==> src/rtl/constants_pkg.sv <==
// Shared widths, depths and the feeder FSM encoding for the matrix-vector datapath.
package constants_pkg;
  localparam int DATA_WIDTH = 8;
  localparam int ACC_WIDTH  = 20;
  localparam int W_DEPTH    = 16;
  localparam int X_DEPTH    = 4;
  localparam int MAT_DIM    = 4;
  localparam int CFG_ADDR_W = 5;
  localparam int X_BASE     = 16;

  typedef enum logic [1:0] {
    F_IDLE,
    F_SEND_W,
    F_SEND_X,
    F_COLLECT
  } feeder_state_t;
endpackage

==> src/rtl/matrix_feeder_stream_tx_reg.sv <==
// One-entry valid/ready output register; the word appears one cycle after load.
// Under backpressure vld and data are held until the consumer accepts; a load overrides a drain.
module stream_tx_reg #(
  parameter int WIDTH = 8
) (
  input  logic             clk,
  input  logic             rst_n,
  input  logic             load,
  input  logic [WIDTH-1:0] load_data,
  input  logic             rdy,
  output logic             vld,
  output logic [WIDTH-1:0] data
);

  always_ff @(posedge clk) begin
    if (!rst_n) begin
      vld  <= 1'b0;
      data <= '0;
    end else if (load) begin
      vld  <= 1'b1;
      data <= load_data;
    end else if (rdy) begin
      vld  <= 1'b0;
    end
  end

endmodule

==> src/rtl/matrix_feeder.sv <==
// Streams W then X to the matrix core and collects MAT_DIM results; res_data has 1-cycle latency.
// Source side holds words under backpressure; collect side always ready, guarded by an idle watchdog.
module matrix_feeder
  import constants_pkg::*;
#(
  parameter int DATA_WIDTH     = constants_pkg::DATA_WIDTH,
  parameter int ACC_WIDTH      = constants_pkg::ACC_WIDTH,
  parameter int W_DEPTH        = constants_pkg::W_DEPTH,
  parameter int X_DEPTH        = constants_pkg::X_DEPTH,
  parameter int TIMEOUT_CYCLES = 1024
) (
  input  logic                       clk,
  input  logic                       rst_n,
  input  logic                       cfg_we,
  input  logic [CFG_ADDR_W-1:0]      cfg_addr,
  input  logic [DATA_WIDTH-1:0]      cfg_wdata,
  input  logic                       start,
  output logic                       busy,
  output logic                       done,
  output logic                       err,
  input  logic [$clog2(X_DEPTH)-1:0] res_addr,
  output logic [ACC_WIDTH-1:0]       res_data,
  output logic                       src_vld,
  output logic [DATA_WIDTH-1:0]      src_data,
  input  logic                       src_rdy,
  input  logic                       snk_vld,
  input  logic [ACC_WIDTH-1:0]       snk_data,
  output logic                       snk_rdy
);

  localparam int NWORDS = W_DEPTH + X_DEPTH;
  localparam int WDOG_W = $clog2(TIMEOUT_CYCLES + 1);
  localparam int RCNT_W = $clog2(X_DEPTH);
  localparam logic [CFG_ADDR_W-1:0] LAST_W_IDX = CFG_ADDR_W'(W_DEPTH - 1);
  localparam logic [CFG_ADDR_W-1:0] LAST_IDX   = CFG_ADDR_W'(NWORDS - 1);
  localparam logic [CFG_ADDR_W-1:0] N_WORDS    = CFG_ADDR_W'(NWORDS);
  localparam logic [RCNT_W-1:0]     LAST_RES   = RCNT_W'(X_DEPTH - 1);
  localparam logic [WDOG_W-1:0]     WDOG_LAST  = WDOG_W'(TIMEOUT_CYCLES - 1);

  // W occupies words 0..W_DEPTH-1 and X follows directly, matching the cfg address map.
  logic [DATA_WIDTH-1:0] mem    [NWORDS];
  logic [ACC_WIDTH-1:0]  result [X_DEPTH];

  feeder_state_t         state, state_n;
  logic [CFG_ADDR_W-1:0] sidx, sidx_n, nidx;
  logic [RCNT_W-1:0]     rcnt, rcnt_n;
  logic [WDOG_W-1:0]     wdog, wdog_n;
  logic                  done_n, err_n;
  logic                  push, res_we, cfg_hit;
  logic [DATA_WIDTH-1:0] push_data;

  assign cfg_hit = cfg_we && (cfg_addr < N_WORDS) && (state == F_IDLE);
  assign nidx    = (sidx == LAST_IDX) ? '0 : sidx + 1'b1;
  assign busy    = (state != F_IDLE);
  assign snk_rdy = (state == F_COLLECT);

  always_comb begin
    state_n   = state;
    sidx_n    = sidx;
    rcnt_n    = rcnt;
    wdog_n    = wdog;
    done_n    = 1'b0;
    err_n     = err;
    push      = 1'b0;
    push_data = mem[nidx];
    res_we    = 1'b0;
    case (state)
      F_IDLE: begin
        if (start) begin
          state_n   = F_SEND_W;
          push      = 1'b1;
          // A write landing on the same edge as start must be the word that goes out.
          push_data = (cfg_hit && cfg_addr == '0) ? cfg_wdata : mem[0];
          sidx_n    = '0;
          rcnt_n    = '0;
          wdog_n    = '0;
          err_n     = 1'b0;
        end
      end
      F_SEND_W, F_SEND_X: begin
        if (src_vld && src_rdy) begin
          if (sidx == LAST_IDX) begin
            state_n = F_COLLECT;
          end else begin
            push   = 1'b1;
            sidx_n = nidx;
            if (sidx == LAST_W_IDX) state_n = F_SEND_X;
          end
        end
      end
      F_COLLECT: begin
        if (snk_vld) begin
          res_we = 1'b1;
          wdog_n = '0;
          rcnt_n = rcnt + 1'b1;
          if (rcnt == LAST_RES) begin
            state_n = F_IDLE;
            done_n  = 1'b1;
          end
        end else if (wdog == WDOG_LAST) begin
          state_n = F_IDLE;
          done_n  = 1'b1;
          err_n   = 1'b1;
        end else begin
          wdog_n = wdog + 1'b1;
        end
      end
      default: state_n = F_IDLE;
    endcase
  end

  always_ff @(posedge clk) begin
    if (!rst_n) begin
      state    <= F_IDLE;
      sidx     <= '0;
      rcnt     <= '0;
      wdog     <= '0;
      done     <= 1'b0;
      err      <= 1'b0;
      res_data <= '0;
    end else begin
      state    <= state_n;
      sidx     <= sidx_n;
      rcnt     <= rcnt_n;
      wdog     <= wdog_n;
      done     <= done_n;
      err      <= err_n;
      res_data <= result[res_addr];
    end
  end

  // Storage is deliberately left out of reset so contents survive an aborted job.
  always_ff @(posedge clk) begin
    if (rst_n && cfg_hit) mem[cfg_addr] <= cfg_wdata;
    if (rst_n && res_we)  result[rcnt]  <= snk_data;
  end

  stream_tx_reg #(.WIDTH(DATA_WIDTH)) u_tx (
    .clk       (clk),
    .rst_n     (rst_n),
    .load      (push),
    .load_data (push_data),
    .rdy       (src_rdy),
    .vld       (src_vld),
    .data      (src_data)
  );

endmodule
==> config.mk <==
export PLATFORM = ihp-sg13g2
export DESIGN_NAME = matrix_feeder
export DESIGN_NICKNAME = d
export VERILOG_FILES = /design/src/rtl/constants_pkg.sv /design/src/rtl/matrix_feeder_stream_tx_reg.sv /design/src/rtl/matrix_feeder.sv
export SDC_FILE = /design/constraint.sdc
export NUM_CORES = 1
export LEC_CHECK = 0
export BUFFER_PORTS_ARGS = -buffer_cell sg13g2_buf_2
export CORE_MARGIN = 22
export CORE_UTILIZATION = 55
export CTS_BUF_LIST = sg13g2_buf_4
export DETAILED_ROUTE_END_ITERATION = 8
export GPL_ROUTABILITY_DRIVEN = 0
export HOLD_SLACK_MARGIN = 0.12
export PLACE_DENSITY = 0.82
export SETUP_SLACK_MARGIN = 0.4
export SYNTH_ARGS = -nofsm -noshare
export SYNTH_HDL_FRONTEND = slang
export SYNTH_HIERARCHICAL = 1
export SYNTH_SLANG_ARGS = --single-unit
==> constraint.sdc <==
create_clock -name clk -period 2.8 [get_ports clk]
set_clock_uncertainty 0.2 [all_clocks]
set_input_delay 0.14 -clock clk [delete_from_list [all_inputs] [get_ports clk]]
set_output_delay 0.14 -clock clk [all_outputs]
set_load 0.02 [all_outputs]
==> results of run 1 <==
## worst max-delay path: stages, from the launching register on
cell	delay, ps
dfrbpq_1	190
buf_1	140
nor2_2	150
nand4_1	240
nor2_1	510
mux2_1	270
dlygate4sd3_1	390
## cell usage in the layout (no fill, tap or decap), drive strengths merged
cell and instances:
a21o 2, a21oi 35, a221oi 10, a22oi 1, and2 23, and3 2, and4 2, buf 221
dfrbpq 291, dlygate4sd3 75, inv 51, mux2 242, mux4 68, nand2 24, nand2b 27, nand3 17
nand3b 4, nand4 4, nor2 40, nor2b 14, nor3 20, nor4 2, o21ai 22, or2 3
or3 1, or4 1, tiehi 291, xor2 2
## synth_stat cells (all sizes together)
library cell,instances
and3,2
xor2,2
a22oi,1
and2,23
buf,88
a21o,2
or2,3
mux2,242
mux4,68
dfrbpq,291
nand2b,27
nand3,17
and4,2
inv,16
or3,1
nor2,40
o21ai,22
tiehi,2
nor3,20
a21oi,35
or4,1
nand4,4
a221oi,10
nand3b,4
nor4,2
nand2,24
nor2b,14
## flip-flops by register name (all words and copies together) (netlist names)
| signal | flops |
|---|---|
| done | 1 |
| err | 1 |
| mem | 160 |
| rcnt | 2 |
| res_data | 20 |
| result | 80 |
| sidx | 5 |
| state | 2 |
| u_tx/data | 8 |
| u_tx/vld | 1 |
| wdog | 11 |
## kinds of logic (layout without fill, tap and decap cells)
family,after synthesis,in the layout,share of synthesized area
flip-flops,291,291,0.577
AO/OA/AOI/OAI,70,70,0.0287
AND/OR/NAND/NOR,184,184,0.0659
other,2,291,0.000588
XOR/XNOR,2,2,0.00118
buffers and inverters,104,347,0.0433
multiplexers,310,310,0.283
## power groups by stage
| stage | clock (mW) | combinational, mW | sequential [mW] |
|---|---|---|---|
| after detailed placement | 0 | 0.457 | 6.10 |
| after floorplan | 0 | 0.357 | 6.06 |
| after global placement | 0 | 0.446 | 6.09 |
| after CTS | 1.92 | 0.515 | 6.02 |
| after global routing | 2.10 | 0.574 | 6.03 |
| final | 1.93 | 0.531 | 6.02 |
## metrics by stage
step | hold WS, ps | area (um^2) | utilization | setup slack, ps | total power, mW
final | 116 | 29500 | 0.670 | 597 | 8.48
after CTS | 120 | 29300 | 0.667 | 412 | 8.46
after detailed placement | 98.6 | 27100 | 0.615 | 731 | 6.56
after floorplan | 61.3 | 26800 | - | 1150 | 6.42
after global placement | 77.6 | 27100 | 0.615 | 779 | 6.54
after global routing | 122 | 29500 | 0.670 | 512 | 8.71
## repair_timing
item,4_1_cts,5_1_grt
hold buffers,68,7
endpoints found under the setup margin,0,22
hold endpoints to repair,249,20
resized for setup,0,2
## worst max path at each step
stage          cells past startpoint             startpoint                        end
2_1_floorplan                      9   sidx[0]$_SDFFE_PN0P_  u_tx/data[4]$_SDFFE_PN0P_
3_3_place_gp                       9   sidx[0]$_SDFFE_PN0P_  u_tx/data[7]$_SDFFE_PN0P_
3_5_place_dp                       9   sidx[0]$_SDFFE_PN0P_  u_tx/data[1]$_SDFFE_PN0P_
4_1_cts                            7  state[1]$_SDFFE_PN0P_     result[2][5]$_DFFE_PP_
5_1_grt                            6  state[1]$_SDFFE_PN0P_     result[3][1]$_DFFE_PP_
6_report                           6  state[0]$_SDFFE_PN0P_       mem[16][0]$_DFFE_PP_
## routing by layer
metal / track usage / wire [um]
Metal5: 0 / 7
Metal4: 0.00160 / 1210
Metal3: 0.132 / 18300
Metal2: 0.219 / 23200
## layout make-up
cell class / count / area (um^2)
multi-input cells: 566 / 9360
flip-flops and latches: 291 / 14300
inverters: 16 / 88.9
repair buffers: 231 / 2500
clock buffers: 65 / 943
fillers: 1851 / 14500
clock inverters: 35 / 212
tie cells: 291 / 2110
==> summary.md, run 1 <==
| Metric | Value |
|---|---|
| Status | `finished, final reports clean` |
| Die Span X | `approximately 260 um` |
| Max_cap viols | `0` |
| Max IR drop VDD | `approximately 0.0038 V` |
| Area grow syn2layout | `19.4%` |
| DRT antenna net count | `0` |
| Sw power | `roughly 1.3 mW` |
| Detailed-route wire length | `42800 um` |
| Hold_sp | `wdog[5]$_SDFFE_PN0P_` |
| Final nets | `1498` |
| TritonRoute pass-1 iters | `4` |
| Tap Cells | `0` |
| Max-fanout violation count | `0` |
| IO Count | `74` |
| Netlist cell types | `35` |
| Vias per inst | `slightly below 6` |
| ANT cells | `0` |
| Worst min-delay path endpoint | `wdog[5]$_SDFFE_PN0P_` |
| Logic pwr share | `0.063` |
| Iteration-0 DRC Markers | `420` |
| Worst R2R Path Depth | `6` |
| Synth area leader | `dfrbpq_1` |
| Cell count of the worst hold path | `2` |
| Least-Margin Pin Slew | `between 600 and 700 ps` |
| RSZ-0062 raised after global routing | `false` |
| Pin count of the biggest net entering global routing | `9` |
| Ratio of cells with drive above 1 in the final layout | `0.108` |
| Vias | `8683` |
| Crit end category | `flip-flop` |
| Synth Instances | `approximately 960` |
| Worst Path Arrival | `2280 ps` |
| FMAX | `approximately 0.45 GHz` |
| Startpoint types | `flip-flop` |
| Total CTS buffers | `60` |
| Setup TNS | `0 ps` |
| Post-Syn Area per Cell | `between 20 and 30 um^2` |
| Yosys reg bits | `~290` |
| Setup violators final | `0` |
| Drt drc | `0` |
| WS Path Type | `flip-flop to flip-flop` |
| Req. time, crit path | `around 2900 ps` |
| Cell Area, Synth | `roughly 25000 um^2` |
| Total die area | `about 65000 um^2` |
| Slew headroom | `0.726` |
| Clk buf depth | `3` |
| Vias in the first global route | `9097` |
| Cell Rows | `55` |
| Fin crit period | `approximately 2200 ps` |
| Period utilisation layout | `0.787` |
| PwrDens | `288 nW/um^2` |
| Vert. Die Dim | `256 um` |
| Yosys warnings | `4` |
| Worst min path class | `flip-flop to flip-flop` |
| Final Non-Filler Cells | `1495` |
| Synth area leaders | `dfrbpq_1 58%, mux2_1 18%, mux4_1 10%` |
| Drt wl/cell | `~29 um` |
| CTS H-tree lvls | `3` |
| Gr usage total | `0.0858` |
| Reg2reg start | `state[0]$_SDFFE_PN0P_` |
| Reg-to-Reg End | `mem[16][0]$_DFFE_PP_` |
| Root buffer cell | `buf_4` |
| Net Sw Frac | `0.158` |
| Sequential fraction of the synthesis area | `0.577` |
| Clock sink total | `291` |
| Clock Latency Late Sink | `roughly 410 ps` |
| Final hold vios | `0` |
| Port bufs | `73` |
| Worst-path clk slew | `approximately 50 ps` |
| Seq pwr share | `0.710` |
| CTS tree | `built` |
| GRT overflow | `0` |
| Max Slew Vio Count | `0` |
| CP Max Fanout | `8` |
| Fraction of power consumed by the clock network | `0.227` |
| Placed cells | `between 1000 and 1500` |
| Core box area | `roughly 44000 um^2` |
| Antenna violations before repair | `0` |
| Leakage | `approximately 1100 nW` |
| Global-route wire length before repair | `around 66000 um` |
| Post-CTS Setup Inserts | `0` |
| Top cell type's share of synthesized area | `0.577` |
| R2R Setup Slk | `600 ps` |
| Initial Utilization | `0.561` |
| Cell internal pwr | `between 7 and 8 mW` |
| Hpwl dp | `between 30000 and 40000 um` |
No activity file was read; power rests on OpenSTA's default activity.
==> run 2, diff against run 1 <==
Clock period 2.8 ns to 2.1 ns, I/O delays scaled along.
==> run 2 against run 1 <==
Net effect:
- clock power grew 31%
- flip-flop and latch count is the same
- sequential power grew 34%
- wire length grew 3.2%
- final cell count grew 1.2%
- largest power group unchanged
- count of clock-buffer cells in the layout is the same
- hold slack gained 4.2 ps
- power grew 33%
- critical endpoint is now mem[1][0]$_DFFE_PP_
- largest cell class unchanged
- via count grew 1.1%
- final area grew 1.3%
==> summary.md, run 2 (same netlist as run 1, synthesis figures left out) <==
| Metric | Value |
|---|---|
| PwrDens | `between 300 and 400 nW/um^2` |
| Clock sink total | `around 290` |
| Max Slew Vio Count | `0` |
| Root buffer cell | `buf_4` |
| Total CTS buffers | `59` |
| Ratio of cells with drive above 1 in the final layout | `0.145` |
| Slew headroom | `0.895` |
| TritonRoute pass-1 iters | `4` |
| Least-Margin Pin Slew | `between 200 and 300 ps` |
| Antenna violations before repair | `0` |
| Port bufs | `73` |
| Area grow syn2layout | `21.0%` |
| GRT overflow | `0` |
| Tot Pwr | `11.3 mW` |
| Max IR drop VDD | `a little over 0.009 V` |
| Max_cap viols | `0` |
| Final hold vios | `0` |
| Setup TNS | `0 ps` |
| Clock Latency Late Sink | `about 400 ps` |
| Core box area | `44000 um^2` |
| GR Layer Usage Metal4 | `0.00107` |
| Setup violators final | `0` |
| ANT cells | `0` |
| Final nets | `about 1500` |
| Vias | `just under 9000` |
| Global-route wire length before repair | `between 60000 and 70000 um` |
| Max-fanout violation count | `0` |
| Period utilisation layout | `0.817` |
| GR Metal2 Demand/Resource | `0.221` |
| FMAX | `approximately 0.6 GHz` |
| Pin count of the biggest net entering global routing | `9` |
| Die Span X | `roughly 260 um` |
| Commonest non-fill, non-tap cell in the layout | `tiehi` |
| Cell Rows | `55` |
| Largest regs | `mem x160, result x80, res_data x20` |
| Req. time, crit path | `~2200 ps` |
| Drt drc | `0` |
| IO Count | `74` |
| Vias in the first global route | `between 9000 and 10000` |
| RSZ-0062 raised after global routing | `true` |
| Max reg flops | `between 150 and 200` |
| Tap Cells | `0` |
| Register area | `roughly 14000 um^2` |
| Worst Path Arrival | `around 1800 ps` |
| Drt wl/cell | `about 29 um` |
| Gr usage total | `0.0876` |
| Vias per inst | `a little under 6` |
| Status | `finished, final reports clean` |
| Vert. Die Dim | `approximately 260 um` |
| Iteration-0 DRC Markers | `436` |
| Metal3 Use GR | `0.137` |
| DRT antenna net count | `0` |
| Leakage | `approximately 1100 nW` |
| CTS H-tree lvls | `3` |
| Clk buf depth | `3` |
| CTS tree | `built` |
| Initial Utilization | `0.561` |
| Most frequent cells in the layout | `291 x tiehi, 290 x dfrbpq_1, 242 x mux2_1` |
| Detailed-route wire length | `roughly 44000 um` |
| Hpwl dp | `31300 um` |
| CP Max Fanout | `6` |
| Multi-input logic area | `9380 um^2` |
| Worst min path class | `flip-flop to flip-flop` |
| Fin crit period | `1710 ps` |
| Total die area | `approximately 65000 um^2` |
| Worst-path clk slew | `approximately 50 ps` |
| Fill cells | `1852` |
| WS Path Type | `flip-flop to flip-flop` |
| Reg with most FFs | `mem` |
| GR peak layer | `Metal2` |
| Startpoint types | `flip-flop` |
| Crit end category | `flip-flop` |
==> run 2: changes by cell type in the layout (fill, tap and decap cells not counted), moves of 2 or more <==
cell / before / now
buf_1: 76 / 49
buf_2: 80 / 115
buf_4: 65 / 77
buf_8: 0 / 2
dlygate4sd3_1: 75 / 79
inv_1: 42 / 32
inv_2: 7 / 9
nor3_1: 17 / 15
nor3_2: 3 / 5
==> run 2: where the power goes <==
group	internal [mW]	switching, mW	total, mW
sequential	7.91	0.133	8.04
combinational	0.416	0.300	0.716
clock	1.19	1.35	2.53
total	9.51	1.78	11.3
==> run 2: repair_timing <==
action | 4_1_cts | 5_1_grt
endpoints found under the hold margin | 286 | 30
hold buffers | 71 | 8
setup buffers | 2 | 6
gates resized for setup | 24 | 34
pin swaps | 1 | 5
endpoints found under the setup margin | 81 | 201
==> run 2: worst max-delay path, stage by stage (launching register included) <==
cell,delay [ps]
dfrbpq_1,210
nor2_2,110
and4_1,280
nand2_1,160
nor2_1,230
buf_2,220
mux2_1,180
==> run 2: worst paths after layout <==
path                               from              endpoint  slack, ps  cells past startpoint
setup / recovery  state[1]$_SDFFE_PN0P_   mem[1][0]$_DFFE_PP_        390                      6
hold / removal     mem[14][7]$_DFFE_PP_  mem[14][7]$_DFFE_PP_        120                      1
setup reg to reg  state[1]$_SDFFE_PN0P_   mem[1][0]$_DFFE_PP_        390                      6
hold reg to reg    mem[14][7]$_DFFE_PP_  mem[14][7]$_DFFE_PP_        120                      1
==> run 2: per-layer routing <==
layer	up-vias	wire, um
Metal3	113	19100
Metal2	4104	24200
Metal1	4565	-
Metal5	-	0
Metal4	0	819
==> run 2: layout make-up <==
cell class / count / area share
Sequential cell: 291 / 0.477
Multi-Input combinational cell: 566 / 0.314
Timing Repair Buffer: 257 / 0.0974
Tie cell: 291 / 0.0707
Clock buffer: 65 / 0.0316
Clock inverter: 27 / 0.00577
Inverter: 16 / 0.00298
==> run 2: stage by stage <==
stage	setup WS [ps]	cell area (um^2)	instances	utilization	hold WS (ps)
6_report	385	29900	1513	0.679	120
5_1_grt	312	29900	1513	0.679	122
4_1_cts	383	29600	1499	0.672	-287
3_5_place_dp	229	27200	1334	0.618	82.3
3_3_place_gp	266	27200	1334	0.618	74.3
2_1_floorplan	447	26800	1252	-	34.1
